===== src/rtl/noc_flit_depacketizer_pkg.sv =====
// rtl/noc_flit_depacketizer_pkg.sv - NoC flit widths, marker values, head flit layout and depacketizer types
package noc_flit_depacketizer_pkg;

    localparam int Noc_Data_Width     = 128;
    localparam int Noc_ID_X_Width     = 2;
    localparam int Noc_ID_Y_Width     = 2;
    localparam int Axi_TYPE_Bit       = 3;
    localparam int Axi_PACK_ORDER_Bit = 8;
    localparam int Axi_LEN_Bit        = 8;
    localparam int Noc_Point_E        = 93;
    localparam int Less_Byte          = Noc_Point_E;

    localparam logic [3:0] Noc_Head_H = 4'hA;
    localparam logic [3:0] Noc_Head_E = 4'h5;
    localparam logic [3:0] Noc_Tail_H = 4'hC;
    localparam logic [3:0] Noc_Tail_E = 4'h3;

    localparam logic [1:0] ERR_HEAD = 2'd1;
    localparam logic [1:0] ERR_DEST = 2'd2;
    localparam logic [1:0] ERR_TAIL = 2'd3;

    typedef struct packed {
        logic [3:0]                    head_h;
        logic [Noc_ID_X_Width-1:0]     src_x;
        logic [Noc_ID_Y_Width-1:0]     src_y;
        logic [Noc_ID_X_Width-1:0]     dst_x;
        logic [Noc_ID_Y_Width-1:0]     dst_y;
        logic [Axi_TYPE_Bit-1:0]       typ;
        logic [Axi_PACK_ORDER_Bit-1:0] order;
        logic [Axi_LEN_Bit-1:0]        len;
        logic [3:0]                    head_e;
        logic [Less_Byte-1:0]          user;
    } noc_head_flit_t;

    typedef enum logic [1:0] {IDLE, DATA, TAIL, DROP} noc_depkt_state_t;

endpackage


===== src/rtl/noc_pipe_reg.sv =====
// rtl/noc_pipe_reg.sv - one-entry valid/ready register that holds its payload while stalled
module noc_pipe_reg #(
    parameter int WIDTH = 8
) (
    input  logic             clk,
    input  logic             rst_n,
    input  logic             in_valid,
    output logic             in_ready,
    input  logic [WIDTH-1:0] in_data,
    output logic             out_valid,
    input  logic             out_ready,
    output logic [WIDTH-1:0] out_data
);

    logic             r_valid;
    logic [WIDTH-1:0] r_data;

    assign in_ready  = !r_valid || out_ready;
    assign out_valid = r_valid;
    assign out_data  = r_data;

    always_ff @(posedge clk or negedge rst_n) begin
        if (!rst_n) begin
            r_valid <= 1'b0;
            r_data  <= '0;
        end else if (in_valid && in_ready) begin
            r_valid <= 1'b1;
            r_data  <= in_data;
        end else if (out_ready) begin
            r_valid <= 1'b0;
        end
    end

endmodule


===== src/rtl/noc_flit_depacketizer.sv =====
// rtl/noc_flit_depacketizer.sv - validates head flits, streams data flits with last, consumes tails, drops bad packets
module noc_flit_depacketizer
    import noc_flit_depacketizer_pkg::*;
#(
    parameter logic [Noc_ID_X_Width-1:0] MY_X = '0,
    parameter logic [Noc_ID_Y_Width-1:0] MY_Y = '0
) (
    input  logic                          clk,
    input  logic                          rst_n,
    input  logic                          in_valid,
    output logic                          in_ready,
    input  logic [Noc_Data_Width-1:0]     in_flit,
    output logic                          out_valid,
    input  logic                          out_ready,
    output logic [Noc_Data_Width-1:0]     out_data,
    output logic                          out_last,
    output logic                          hdr_valid,
    output logic [Noc_ID_X_Width-1:0]     hdr_src_x,
    output logic [Noc_ID_Y_Width-1:0]     hdr_src_y,
    output logic [Axi_TYPE_Bit-1:0]       hdr_type,
    output logic [Axi_PACK_ORDER_Bit-1:0] hdr_order,
    output logic [Axi_LEN_Bit-1:0]        hdr_len,
    output logic [Less_Byte-1:0]          hdr_user,
    output logic                          err_valid,
    output logic [1:0]                    err_code
);

    noc_depkt_state_t r_state, w_next_state;

    logic                   r_alive;
    logic [Axi_LEN_Bit-1:0] r_cnt;
    logic                   r_err_valid;
    logic [1:0]             r_err_code;

    noc_head_flit_t w_head;
    logic           w_head_ok, w_dest_ok, w_tail_ok;
    logic           w_in_ready, w_fire, w_pipe_in_ready;
    logic           w_beat_load, w_last, w_cnt_dec;
    logic           w_hdr_load, w_hdr_clr, w_err_set;
    logic [1:0]     w_err_code;
    logic [Noc_Data_Width:0] w_pipe_out;

    assign w_head    = noc_head_flit_t'(in_flit);
    assign w_head_ok = (w_head.head_h == Noc_Head_H) && (w_head.head_e == Noc_Head_E);
    assign w_dest_ok = (w_head.dst_x == MY_X) && (w_head.dst_y == MY_Y);
    assign w_tail_ok = (in_flit[127:124] == Noc_Tail_H) && (in_flit[3:0] == Noc_Tail_E);

    // Only DATA waits on the output register; the other states always consume.
    always_comb begin
        w_in_ready = 1'b0;
        case (r_state)
            IDLE:    w_in_ready = r_alive;
            DATA:    w_in_ready = w_pipe_in_ready;
            TAIL:    w_in_ready = 1'b1;
            DROP:    w_in_ready = 1'b1;
            default: w_in_ready = 1'b0;
        endcase
    end

    assign in_ready = w_in_ready;
    assign w_fire   = in_valid && w_in_ready;

    always_ff @(posedge clk or negedge rst_n) begin
        if (!rst_n) r_state <= IDLE;
        else        r_state <= w_next_state;
    end

    always_comb begin
        w_next_state = r_state;
        w_beat_load  = 1'b0;
        w_last       = 1'b0;
        w_cnt_dec    = 1'b0;
        w_hdr_load   = 1'b0;
        w_hdr_clr    = 1'b0;
        w_err_set    = 1'b0;
        w_err_code   = ERR_HEAD;
        case (r_state)
            IDLE: if (w_fire) begin
                if (!w_head_ok) begin
                    w_err_set = 1'b1;
                end else if (!w_dest_ok) begin
                    w_err_set    = 1'b1;
                    w_err_code   = ERR_DEST;
                    w_next_state = DROP;
                end else begin
                    w_hdr_load   = 1'b1;
                    w_next_state = DATA;
                end
            end
            DATA: if (w_fire) begin
                w_beat_load = 1'b1;
                if (r_cnt == '0) begin
                    w_last       = 1'b1;
                    w_next_state = TAIL;
                end else begin
                    w_cnt_dec = 1'b1;
                end
            end
            TAIL: if (w_fire) begin
                w_hdr_clr = 1'b1;
                if (w_tail_ok) begin
                    w_next_state = IDLE;
                end else begin
                    w_err_set    = 1'b1;
                    w_err_code   = ERR_TAIL;
                    w_next_state = DROP;
                end
            end
            DROP: if (w_fire && w_tail_ok) w_next_state = IDLE;
            default: w_next_state = IDLE;
        endcase
    end

    always_ff @(posedge clk or negedge rst_n) begin
        if (!rst_n) begin
            r_alive     <= 1'b0;
            r_cnt       <= '0;
            hdr_valid   <= 1'b0;
            hdr_src_x   <= '0;
            hdr_src_y   <= '0;
            hdr_type    <= '0;
            hdr_order   <= '0;
            hdr_len     <= '0;
            hdr_user    <= '0;
            r_err_valid <= 1'b0;
            r_err_code  <= '0;
        end else begin
            r_alive     <= 1'b1;
            r_err_valid <= w_err_set;
            if (w_err_set) r_err_code <= w_err_code;
            if (w_hdr_load) begin
                hdr_valid <= 1'b1;
                hdr_src_x <= w_head.src_x;
                hdr_src_y <= w_head.src_y;
                hdr_type  <= w_head.typ;
                hdr_order <= w_head.order;
                hdr_len   <= w_head.len;
                hdr_user  <= w_head.user;
                r_cnt     <= w_head.len;
            end else begin
                if (w_hdr_clr) hdr_valid <= 1'b0;
                if (w_cnt_dec) r_cnt <= r_cnt - Axi_LEN_Bit'(1);
            end
        end
    end

    assign err_valid = r_err_valid;
    assign err_code  = r_err_code;

    noc_pipe_reg #(
        .WIDTH(Noc_Data_Width + 1)
    ) u_out_reg (
        .clk      (clk),
        .rst_n    (rst_n),
        .in_valid (w_beat_load),
        .in_ready (w_pipe_in_ready),
        .in_data  ({w_last, in_flit}),
        .out_valid(out_valid),
        .out_ready(out_ready),
        .out_data (w_pipe_out)
    );

    assign out_last = w_pipe_out[Noc_Data_Width];
    assign out_data = w_pipe_out[Noc_Data_Width-1:0];

endmodule


===== config.mk =====
export PLATFORM = ihp-sg13g2
export DESIGN_NAME = noc_flit_depacketizer
export DESIGN_NICKNAME = d
export VERILOG_FILES = /design/src/rtl/noc_flit_depacketizer_pkg.sv /design/src/rtl/noc_pipe_reg.sv /design/src/rtl/noc_flit_depacketizer.sv
export SDC_FILE = /design/constraint.sdc
export NUM_CORES = 1
export LEC_CHECK = 0
export BUFFER_PORTS_ARGS = -buffer_cell sg13g2_buf_2
export CORE_MARGIN = 35
export CORE_UTILIZATION = 30
export CTS_CLUSTER_SIZE = 5
export DETAILED_ROUTE_END_ITERATION = 10
export GPL_TIMING_DRIVEN = 0
export SYNTH_ARGS = -nofsm -noshare
export SYNTH_HDL_FRONTEND = slang
export SYNTH_SLANG_ARGS = --single-unit

===== constraint.sdc =====
create_clock -name clk -period 3.22 [get_ports clk]
set_clock_uncertainty 0.1 [all_clocks]
set_input_delay 0.161 -clock clk [delete_from_list [all_inputs] [get_ports clk]]
set_output_delay 0.161 -clock clk [all_outputs]
set_load 0.01 [all_outputs]

-- Yosys cells after proc, flatten, opt, wreduce, memory -nomap -nowiden
Cells that the tools add are included.
- register bits after elaboration: 261
- bits of input ports: 132
- output and inout port bits: 251
- add/sub/neg operators: 1
- equality and inequality tests: 13
- mux-type cells: 41
- reductions and logical operators: 17
- operator list (cell ; number):
    $mux W2 ; 13
    $mux W1 ; 22
    $mux W8 ; 2
    $ne A2 B2 Y1 const B ; 6
    $eq A4 B4 Y1 const B ; 2
    $logic_not A8 Y1 ; 1
    $pmux W2 S4 ; 1
    $sub A8 B1 Y8 const B ; 1
    $logic_and A1 B1 Y1 ; 6
    $logic_not A2 Y1 ; 3
    $reduce_and A6 Y1 ; 1
    $reduce_bool A2 Y1 ; 3
    $eq A2 B2 Y1 const B ; 2
    $eq A4 B2 Y1 const B ; 1
    $eq A4 B3 Y1 const B ; 1
    $pmux W2 S2 ; 1
    $pmux W1 S3 ; 1
    $eq A2 B1 Y1 const B ; 1
    $pmux W1 S2 ; 1
    $reduce_or A2 Y1 ; 1
    $logic_not A1 Y1 ; 1
    $logic_or A1 B1 Y1 ; 1

-- Logic depth before layout (Yosys ltp)
Gate-level depths: netlist (run 1).
- word-level depth: 8
- depth in mapped cells: 8
- mapped depth without buffers: 4

-- Cells and area by module
A second synthesis (run 1) with hierarchy kept.
- cell total of the unflattened synthesis: 641
- area, all modules: 19304.6 um2
- by module, submodules not included (module ; times used ; cells each ; area an instance (um2) ; sequential area each (um2)):
    noc_flit_depacketizer ; 1 ; 365 ; 10000.4 ; 6417.5
    noc_pipe_reg ; 1 ; 276 ; 9304.2 ; 6368.5

-- Least setup slack after synthesis (run 1)
OpenSTA, ideal clock, no wires.
- path type: input-to-reg
- start: input in_flit[116]
- end: register hdr_user[48]
- library setup time: 0.122 ns
- data arrival time: 1.198 ns
- data required time: 2.998 ns
- setup slack: 1.800 ns
- cell stages on the path: 8
- buffers on the path: 4
- cells stage by stage: or4_1 buf_2 nor4_2 and2_1 buf_8 buf_16 buf_8 mux2_1
- word-level cells in the longest chain between the ends: 6
- ends and longest elaborated chain (element ; line ; text):
    start, declared ; noc_flit_depacketizer.sv:12 ; input logic [Noc_Data_Width-1:0] in_flit,
    $logic_not A2 Y1 ; noc_flit_depacketizer.sv:45 ; assign w_dest_ok = (w_head.dst_x == MY_X) && (w_head.dst_y == MY_Y);
    $logic_and A1 B1 Y1 ; noc_flit_depacketizer.sv:45 ;
    $mux W1 ; noc_flit_depacketizer.sv:81 ; end else if (!w_dest_ok) begin
    $mux W1 ; noc_flit_depacketizer.sv:79 ; if (!w_head_ok) begin
    $mux W1 ; noc_flit_depacketizer.sv:78 ; IDLE: if (w_fire) begin
    $mux W1 ; noc_flit_depacketizer.sv:77 ; case (r_state)
    end signal, assigned ; noc_flit_depacketizer.sv:138 ; hdr_user <= w_head.user;
    end, declared ; noc_flit_depacketizer.sv:23 ; output logic [Less_Byte-1:0] hdr_user,
Every way passes these cells.
A chain may end at the register's enable or synchronous reset.

-- Worst setup path in the final report (run 1)
- start: input in_flit[116]
- end: register hdr_user[47]
Same word-level chain as after synthesis.

==> reports/results.txt, run 1 <==
leading area contributor after synthesis - sg13g2_dfrbpq_1
shortest clock period the worst path allows after layout - 2.890 ns
most numerous cell types in the synthesized netlist - 261 x sg13g2_dfrbpq_1, 239 x sg13g2_mux2_1, 19 x sg13g2_buf_1, 17 x sg13g2_inv_1, 16 x sg13g2_o21ai_1
post-detail-place hpwl - 46240 um
initial core utilization - 30.65%
critical path launch point type - input pin
setup repair after global routing missed its margin - no
max-slew violation count - 0
diode insertion count for antenna repair - 0
Tightest Pin Transition - 0.5382 ns
worst hold margin - 0.1580 ns
crit path DAT - 2.99 ns
hold crit path type - in -> async
detailed-routed wire length on Metal3 - 28930 um
worst ir drop on vdd - 0.004526 V
remaining max-slew budget at the tightest pin - 78.54%
Detail Route Metal4 WL - 820 um
final weighted congestion in routability-driven placement - 0.6037
first-pass GRT wire length - 81860 um
wire length on Metal2 - 30430 um
Distinct cells, synth - 30
static leakage - 2393 nW
io pins - 383
post-synthesis cell count - 660
area taken by multi-input logic gates - 5389 um2
Layout fillers - 3337
type of the worst setup path - in -> reg
TritonCTS clock tree - built
net switching power of the design - 0.002079 W
crit-path leading delay family - buffers and inverters
Total Die Area - 102700 um2
syn avg cell area - 28.53 um2
Mapped Nets - 792
maximum fanout along the worst path - 8
count of buffer and inverter cells on the critical path - 9
Required @ worst endpoint - 3.32 ns
number of warning messages in the yosys log - 1
result of the run - complete, no violations
cell with the largest stage delay on the worst path - sg13g2_buf_1
Tapcells - 0
Via Count - 7908
top cell type's share of synthesized area - 67.90%
max-fanout violation count - 0
sequential share of power - 49.8%
Logic pwr share - 13.8%
first-pass iteration count of the detailed router - 4
fraction of final layout cells sized beyond drive strength 1 - 35.61%
Chip Height - 320.5 um
area occupied by registers - 12790 um2
aggregate global routing overflow - 0
count of final setup violators - 0
final layout net count - 1446
Horiz. Die Dim - 320.5 um
endpoint kind of the worst setup timing path - flip-flop
clock transition at the registers of the reported paths - 0.02 ns
via count of the first global-routing pass - 8724
number of buffers created by CTS - 62
initial antenna violation count - 0
latest clock arrival within the worst-skew pair - 0.33 ns
vias per std cell - 6.005
share of the clock period used by the worst path after layout - 89.75%
switching share of power - 19.42%
Total GRT Usage - 7.330%
area of the core region - 61440 um2
critical path's most frequent cell - sg13g2_buf_1
pin count of the biggest net entering global routing - 9
cell area after layout - 27760 um2
power density cells - 385.7 nW/um2
routed length per instance - 45.70 um
Max-cap violations - 0
number of gates resized after CTS - 0
cell breakdown of the critical path - dlygate4sd3_1, buf_2, or4_1, buf_2, nor4_2, and2_1, buf_8, buf_1, buf_16, buf_1, buf_16, buf_1, mux2_1
DRC - 0
placement row count - 65
Setup Slack @ Placement - 0.2566 ns
Buffers on Ports - 382
ranking of synthesized cells by area - sg13g2_dfrbpq_1 68%, sg13g2_mux2_1 23%, sg13g2_buf_8 1.4%
Starting DRT DRC Count - 444
maximum buffer depth of the clock tree - 3
summed instance area of the synthesized netlist - 18830 um2
Post-CTS Setup Inserts - 0
highest clock rate - 346.0 MHz
internal power component - 0.008624 W
min setup slack post-route - 0.3299 ns
highest cell delay on the worst timing path - 0.42 ns
Post-DP Area - 22870 um2
growth of design area from synthesis to finish - 47.40%
fraction of the yosys area taken by sequential cells - 67.90%
clock root buffer master - sg13g2_buf_8
Max H-tree Level - 3
hold buffer count at cts - 129
library cell with the highest instance count after synthesis - sg13g2_dfrbpq_1
Sinks on Clock Net - 261
Synth Register Bits - 261
final-report hold violation count - 0
DRT Wirelength - 60190 um
Main synth FF type - sg13g2_dfrbpq_1
Clock power frac - 36.4%
antenna-violating nets left - 0
-- flip-flops by register name (all words and copies together), names as in the netlist --
register and flops:
hdr_len 8, err_code 2, r_alive 1, r_state 2, hdr_valid 1, err_valid 1
u_out_reg.out_valid 1, hdr_src_x 2, u_out_reg.out_data 129, hdr_order 8, hdr_src_y 2, hdr_type 3
r_cnt 8, hdr_user 93
-- placed cells by master (no fill, tap or decap), drive strengths merged --
cell type / instances
mux2: 239
a221oi: 8
nor2: 11
nand2: 4
buf: 566
nand3: 13
tiehi: 1
a21o: 5
dlygate4sd3: 129
o21ai: 16
nor2b: 8
a22oi: 2
dfrbpq: 261
nor3: 4
and2: 4
nand2b: 3
nand4: 5
nand3b: 4
or3: 3
and4: 2
a21oi: 1
and3: 1
or2: 2
or4: 2
nor4: 5
inv: 18
-- logic make-up after synthesis --
group                  Yosys count  share of synthesized area, %
other                            1                       0.03854
AOI/OAI and AO/OA               32                         1.888
and+or+nand+nor                 71                         3.700
DFF                            261                         67.90
buffers and inverters           56                         3.449
muxes                          239                         23.03
-- stage by stage --
stage	cells	power, W	setup TNS, ns	utilization (%)
2_1_floorplan	660	0.005906	0	-
3_3_place_gp	1042	0.006709	-98.11	36.29
3_5_place_dp	1121	0.006723	0	37.22
4_1_cts	1317	0.01073	0	45.18
5_1_grt	1317	0.01102	0	45.18
6_report	1317	0.01071	0	45.18
-- path summary, 6_finish.rpt --
| check | from | endpoint | slack, ns | depth (start not counted) |
|---|---|---|---|---|
| max | in_flit[116] | hdr_user[47]$_DFFE_PN0P_ | 0.33 | 13 |
| min | rst_n | r_state[1]$_DFFE_PN0P_ | 0.16 | 2 |
| max reg2reg | r_state[0]$_DFFE_PN0P_ | hdr_user[47]$_DFFE_PN0P_ | 0.34 | 12 |
| min reg2reg | hdr_len[6]$_DFFE_PN0P_ | hdr_len[6]$_DFFE_PN0P_ | 0.20 | 2 |
| max in group asynchronous | rst_n | u_out_reg.out_data[44]$_DFFE_PN0P_ | 1.83 | 6 |
| min in group clk | hdr_len[6]$_DFFE_PN0P_ | hdr_len[6]$_DFFE_PN0P_ | 0.20 | 2 |
-- layout make-up --
cell class	count	area share (%)
sequential	261	46.06
timing repair buffer	590	22.14
multi-input combinational	342	19.41
clock buffer	66	10.00
buffer	39	2.007
inverter	17	0.3334
tie	1	0.02615
clock inverter	1	0.01961
-- routing by layer --
layer | vias up | global-route usage, % | part of all wire [%]
Metal3 | 136 | 12.70 | 48
Metal4 | 0 | 0.07775 | 1.4
Metal5 | - | 0 | 0
Metal2 | 3884 | 16.92 | 51
Metal1 | 3888 | - | -
-- power groups by stage --
stage,registers (W),logic [W],clock network (W)
2_1_floorplan,0.00542,0.000483,0
3_3_place_gp,0.00538,0.00133,0
3_5_place_dp,0.00535,0.00138,0
4_1_cts,0.00533,0.00148,0.00393
5_1_grt,0.00537,0.00159,0.00406
6_report,0.00533,0.00147,0.00390
-- worst reg2reg max path, stage by stage (launching register included) --
cell and delay [ns]:
sg13g2_dfrbpq_1 0.17, sg13g2_buf_4 0.07, sg13g2_buf_1 0.13, sg13g2_nand2b_1 0.16, sg13g2_nor4_2 0.33, sg13g2_and2_1 0.18
sg13g2_buf_8 0.09, sg13g2_buf_1 0.42, sg13g2_buf_16 0.20, sg13g2_buf_1 0.28, sg13g2_buf_16 0.16, sg13g2_buf_1 0.23
sg13g2_mux2_1 0.22
No activity file was read; power rests on OpenSTA's default activity.
==> inputs of run 2 (changes only) <==
--- a/config.mk
+++ b/config.mk
@@ -8,9 +8,11 @@
 export BUFFER_PORTS_ARGS = -buffer_cell sg13g2_buf_2
 export CORE_MARGIN = 35
 export CORE_UTILIZATION = 30
+export CTS_CLUSTER_DIAMETER = 40
 export CTS_CLUSTER_SIZE = 5
 export DETAILED_ROUTE_END_ITERATION = 10
 export GPL_TIMING_DRIVEN = 0
+export PLACE_DENSITY_LB_ADDON = 0.12
 export SYNTH_ARGS = -nofsm -noshare
 export SYNTH_HDL_FRONTEND = slang
 export SYNTH_SLANG_ARGS = --single-unit
==> constraint.sdc (replaced) <==
create_clock -name clk -period 3.22 [get_ports clk]
set_clock_uncertainty 0.1 [all_clocks]
set_input_delay 0.161 -clock clk [delete_from_list [all_inputs] [get_ports clk]]
set_output_delay 0.161 -clock clk [all_outputs]
set_load 0.05 [all_outputs]
==> run 2 against run 1 <==
The flow now finishes with violations (fanout limit). Non-clock buffer count did not move. Highest routed layer is now Metal5. Via count fell by 1.4%. Largest cell class unchanged. Setup slack improved by 0.031 ns. Final area rose by 7.2%. Worst hold slack improved by 0.013 ns. Cell count rose by 5.2%. Flip-flop and latch count did not move. Global-route usage fell by 0.12 points. Critical path type is now reg -> reg.
==> reports/results.txt, run 2 (same netlist as run 1, synthesis figures left out) <==
result of the run - finished, violations left
violations in the final reports - fanout limit
leading cell type in the layout, fill and taps excluded - sg13g2_buf_2
Design Power - 0.01368 W
clock root buffer master - sg13g2_buf_8
worst reg2reg path depth - 12
Metal2 usage - 15.09%
highest clock rate - 349.8 MHz
final layout net count - 1470
max-slew violation count - 0
worst hold margin - 0.1705 ns
routed length per instance - 42.36 um
final weighted congestion in routability-driven placement - 0.6058
Max H-tree Level - 4
maximum fanout along the worst path - 8
maximum buffer depth of the clock tree - 3
latest clock arrival within the worst-skew pair - 0.39 ns
aggregate global routing overflow - 0
initial antenna violation count - 0
antenna-violating nets left - 0
share of the clock period used by the worst path after layout - 88.78%
worst ir drop on vdd - 0.005767 V
GR Layer Usage Metal3 - 13.76%
crit path DAT - 3.03 ns
first-pass iteration count of the detailed router - 4
pin count of the biggest net entering global routing - 17
Chip Height - 320.5 um
post-detail-place hpwl - 46870 um
diode insertion count for antenna repair - 0
Largest register FFs - 129
non-filler instance count after layout - 1386
DRC - 0
Starting DRT DRC Count - 246
Required @ worst endpoint - 3.39 ns
critical path launch point type - flip-flop
Tapcells - 0
Layout fillers - 3314
Buffers on Ports - 382
Max-cap violations - 0
final-report hold violation count - 0
commonest cells after routing, fill and taps aside - 388 x sg13g2_buf_2, 261 x sg13g2_dfrbpq_1, 239 x sg13g2_mux2_1, 129 x sg13g2_dlygate4sd3_1
clock transition at the registers of the reported paths - 0.02 ns
global-route Metal4 utilization - 0%
initial core utilization - 30.65%
Total GRT Usage - 7.213%
DRT Wirelength - 58710 um
area of the core region - 61440 um2
worst-case register-to-register setup slack - 0.36 ns
fraction of final layout cells sized beyond drive strength 1 - 37.66%
setup repair after global routing missed its margin - no
power density cells - 459.6 nW/um2
Horiz. Die Dim - 320.5 um
Final Core Density - 48.45%
shortest clock period the worst path allows after layout - 2.859 ns
hold crit path type - in -> reg
count of final setup violators - 0
remaining max-slew budget at the tightest pin - 79.83%
number of buffers created by CTS - 86
Placed Cells - 1121
Post-CTS Setup Inserts - 0
growth of design area from synthesis to finish - 58.09%
Total Die Area - 102700 um2
TritonCTS clock tree - built
Sinks on Clock Net - 261
max-fanout violation count - 1
vias per std cell - 5.628
first-pass GRT wire length - 79760 um
static leakage - 2300 nW
worst hold path stage count - 5
via count of the first global-routing pass - 8832
Tightest Pin Transition - 0.5058 ns
placement row count - 65
endpoint kind of the worst setup timing path - flip-flop
Most Used Layer, Global Route - Metal2
io pins - 383
type of the worst setup path - reg -> reg
Via Count - 7801
## run 2: cell count changes in the layout (fill, tap and decap cells not counted)
cell / delta
sg13g2_inv_2: +12
sg13g2_inv_1: +16
sg13g2_buf_8: +1
sg13g2_buf_16: +40
## run 2: path summary, 6_finish.rpt
kind,endpoint,from
setup / recovery,hdr_user[45]$_DFFE_PN0P_,r_state[0]$_DFFE_PN0P_
max in group asynchronous,u_out_reg.out_data[77]$_DFFE_PN0P_,rst_n
hold reg to reg,hdr_len[1]$_DFFE_PN0P_,hdr_len[1]$_DFFE_PN0P_
min in group asynchronous,u_out_reg.out_data[114]$_DFFE_PN0P_,rst_n
setup reg to reg,hdr_user[45]$_DFFE_PN0P_,r_state[0]$_DFFE_PN0P_
hold / removal,u_out_reg.out_valid$_DFFE_PN0P_,out_ready
## run 2: worst max-delay path, cell delays in order (launching register included)
cell             delay (ns)
sg13g2_dfrbpq_1        0.16
sg13g2_buf_4           0.07
sg13g2_buf_1           0.13
sg13g2_nand2b_1        0.16
sg13g2_nor4_2          0.35
sg13g2_and2_1          0.19
sg13g2_buf_8           0.10
sg13g2_buf_1           0.40
sg13g2_buf_16          0.19
sg13g2_buf_1           0.27
sg13g2_buf_16          0.16
sg13g2_buf_1           0.24
sg13g2_mux2_1          0.22
## run 2: layer usage
metal,wire [um],vias to the layer above
Metal1,-,3987
Metal2,27230,3764
Metal3,31160,48
Metal4,219,2
Metal5,97,-
## run 2: timing repair
action | in CTS | in global routing
hold endpoints to repair | 255 | 0
resized for setup | 0 | 0
hold buffers | 129 | 0
## run 2: layout make-up
| cell class | instances | area (um2) | area share [%] |
|---|---|---|---|
| Inverter | 17 | 92.53 | 0.3108 |
| Clock inverter | 29 | 179.6 | 0.6034 |
| Tie cell | 1 | 7.258 | 0.02438 |
| Multi-Input combinational cell | 342 | 5389 | 18.10 |
| Clock buffer | 107 | 4614 | 15.50 |
| Buffer | 39 | 557.0 | 1.871 |
| Sequential cell | 261 | 12790 | 42.95 |
| Timing Repair Buffer | 590 | 6145 | 20.64 |
## run 2: through the flow
stage	setup slack, ns	TNS [ns]	cell area [um2]
final	0.3612	0	29770
after global routing	0.2008	0	29770
after global placement	-0.7928	-153.92	22300
after floorplan	1.798	0	18830
after detailed placement	0.3264	0	22870
after CTS	0.3309	0	29770
## run 2: power breakdown
group | switching (W) | internal (W) | total, W
Sequential | 0.000196 | 0.00513 | 0.00532
Clock | 0.00153 | 0.00459 | 0.00612
Combinational | 0.00145 | 0.000788 | 0.00224
Total | 0.00318 | 0.0105 | 0.0137
==> inputs of run 3 (changes only) <==
--- a/config.mk
+++ b/config.mk
@@ -7,7 +7,7 @@
 export LEC_CHECK = 0
 export BUFFER_PORTS_ARGS = -buffer_cell sg13g2_buf_2
 export CORE_MARGIN = 35
-export CORE_UTILIZATION = 30
+export CORE_UTILIZATION = 45
 export CTS_CLUSTER_DIAMETER = 40
 export CTS_CLUSTER_SIZE = 5
 export DETAILED_ROUTE_END_ITERATION = 10
==> run 3 against run 2 <==
The run now ends clean. Final area shrank 6.5%. Power shrank 16%. Sequential share of layout area grew 3.0 points. Die area shrank 27%. Cell count shrank 4.1%.
==> reports/results.txt, run 3 (same netlist as run 1, synthesis figures left out) <==
detailed-routed wire length on Metal3 - 25030 um
shortest clock period the worst path allows after layout - 2.814 ns
clock root buffer master - sg13g2_buf_8
initial antenna violation count - 0
post-detail-place hpwl - 42340 um
result of the run - complete, no violations
diode insertion count for antenna repair - 0
fraction of final layout cells sized beyond drive strength 1 - 35.44%
number of buffers created by CTS - 65
Post-DP Area - 22860 um2
Design Power - 0.01143 W
first-pass iteration count of the detailed router - 4
Horiz. Die Dim - 274.6 um
static leakage - 1116 nW
wire length on Metal2 - 27860 um
Most Used Layer, Global Route - Metal2
final weighted congestion in routability-driven placement - 0.6111
antenna-violating nets left - 0
Total GRT Usage - 9.071%
endpoint kind of the worst setup timing path - flip-flop
max-slew violation count - 0
first-pass GRT wire length - 75300 um
worst reg2reg path depth - 12
area of the core region - 40970 um2
critical path's most frequent cell - sg13g2_buf_1
Buffers on Ports - 382
min-delay src - hdr_len[1]$_DFFE_PN0P_
highest cell delay on the worst timing path - 0.38 ns
power density cells - 410.6 nW/um2
DRT Wirelength - 54010 um
cell with the largest stage delay on the worst path - sg13g2_buf_1
Metal2 usage - 21.73%
crit path DAT - 2.92 ns
count of final setup violators - 0
Placed Cells - 1120
Required @ worst endpoint - 3.32 ns
Tightest Pin Transition - 0.4818 ns
setup repair after global routing missed its margin - no
final layout net count - 1448
hold crit path type - reg -> reg
Via Count - 7800
growth of design area from synthesis to finish - 47.76%
crit-path leading delay family - buffers and inverters
Post-CTS Setup Inserts - 0
highest clock rate - 355.4 MHz
type of the worst setup path - in -> reg
remaining max-slew budget at the tightest pin - 80.79%
Layout fillers - 1710
vias per std cell - 5.869
maximum fanout along the worst path - 8
Max H-tree Level - 3
Max-cap violations - 0
aggregate global routing overflow - 0
latest clock arrival within the worst-skew pair - 0.32 ns
routed length per instance - 40.64 um
non-filler instance count after layout - 1329
Starting DRT DRC Count - 382
worst-case register-to-register setup slack - 0.43 ns
critical path launch point type - input pin
placement row count - 53
Sinks on Clock Net - 261
final-report hold violation count - 0
leading cell type in the layout, fill and taps excluded - sg13g2_buf_2
cell breakdown of the critical path - dlygate4sd3_1, buf_2, or4_1, buf_2, nor4_2, and2_1, buf_8, buf_1, buf_16, buf_1, buf_16, buf_1, mux2_1
cell area after layout - 27830 um2
maximum buffer depth of the clock tree - 3
Chip Height - 274.6 um
TritonCTS clock tree - built
initial core utilization - 45.97%
clock transition at the registers of the reported paths - 0.02 ns
DRC - 0
worst ir drop on vdd - 0.005672 V
share of the clock period used by the worst path after layout - 87.38%
Crit Reg-Reg Startpoint - r_state[0]$_DFFE_PN0P_
worst hold path stage count - 2
Tapcells - 0
pin count of the biggest net entering global routing - 9
via count of the first global-routing pass - 8529
count of buffer and inverter cells on the critical path - 9
Total Die Area - 75390 um2
Largest register FFs - 129
Crit Reg-Reg Endpoint - hdr_user[45]$_DFFE_PN0P_
commonest cells after routing, fill and taps aside - 388 x sg13g2_buf_2, 261 x sg13g2_dfrbpq_1, 239 x sg13g2_mux2_1, 129 x sg13g2_dlygate4sd3_1, 97 x sg13g2_buf_1
Detail Route Metal4 WL - 1119 um
GR Layer Usage Metal3 - 14.99%
io pins - 383
max-fanout violation count - 0
number of gates resized after CTS - 0
global-route Metal4 utilization - 0.2404%
Worst Hold Endpoint - hdr_len[1]$_DFFE_PN0P_
run 3: changes by cell type in the layout (fill, tap and decap cells not counted), sizes merged:
cell / change
buf: -42
inv: -15
run 3: metal layers:
| layer | part of all wire [%] | up-vias |
|---|---|---|
| Metal1 | - | 3903 |
| Metal2 | 52 | 3775 |
| Metal3 | 46 | 122 |
| Metal4 | 2.1 | 0 |
| Metal5 | 0 | - |
run 3: stage by stage:
step | worst slack, ns | setup TNS, ns | hold WS, ns | util (%)
2_1_floorplan | 1.798 | 0 | 0.1580 | -
3_3_place_gp | -0.4832 | -95.04 | 0.1898 | 54.43
3_5_place_dp | 0.3758 | 0 | 0.1934 | 55.81
4_1_cts | 0.3795 | 0 | 0.2015 | 67.92
5_1_grt | 0.2508 | 0 | 0.2156 | 67.92
6_report | 0.4063 | 0 | 0.2018 | 67.92
run 3: final cells by class:
type	count	area, um2	area share [%]
plain buffers	39	557.0	2.002
clock buffers	66	2776	9.977
clock inverters	14	79.83	0.2869
inverters	17	92.53	0.3326
multi-input cells	342	5389	19.37
flip-flops and latches	261	12790	45.95
tie cells	1	7.258	0.02608
repair buffers	589	6138	22.06
run 3: power by group:
part           internal (W)  switching [W]
Clock               0.00274        0.00113
Combinational      0.000787        0.00144
Sequential          0.00512       0.000206
Total               0.00865        0.00277
run 3: what timing repair did:
action	in CTS	in global routing
hold endpoints to repair	252	0
setup endpoints to repair	0	0
hold buffers	129	0
run 3: tightest hold or removal path, stage by stage (launching register included):
cell,delay [ns]
sg13g2_dfrbpq_1,0.17
sg13g2_inv_1,0.04
sg13g2_o21ai_1,0.06
run 3: how the worst max path moves through the flow:
stage,start,endpoint,slack [ns],cells after the start
2_1_floorplan,in_flit[116],hdr_user[48]$_DFFE_PN0P_,1.80,8
3_3_place_gp,rst_n,u_out_reg.out_data[106]$_DFFE_PN0P_,-0.48,1
3_5_place_dp,r_state[0]$_DFFE_PN0P_,hdr_user[40]$_DFFE_PN0P_,0.38,12
4_1_cts,r_state[0]$_DFFE_PN0P_,hdr_user[45]$_DFFE_PN0P_,0.38,12
5_1_grt,r_state[0]$_DFFE_PN0P_,hdr_user[45]$_DFFE_PN0P_,0.25,12
6_report,in_flit[116],hdr_user[45]$_DFFE_PN0P_,0.41,13
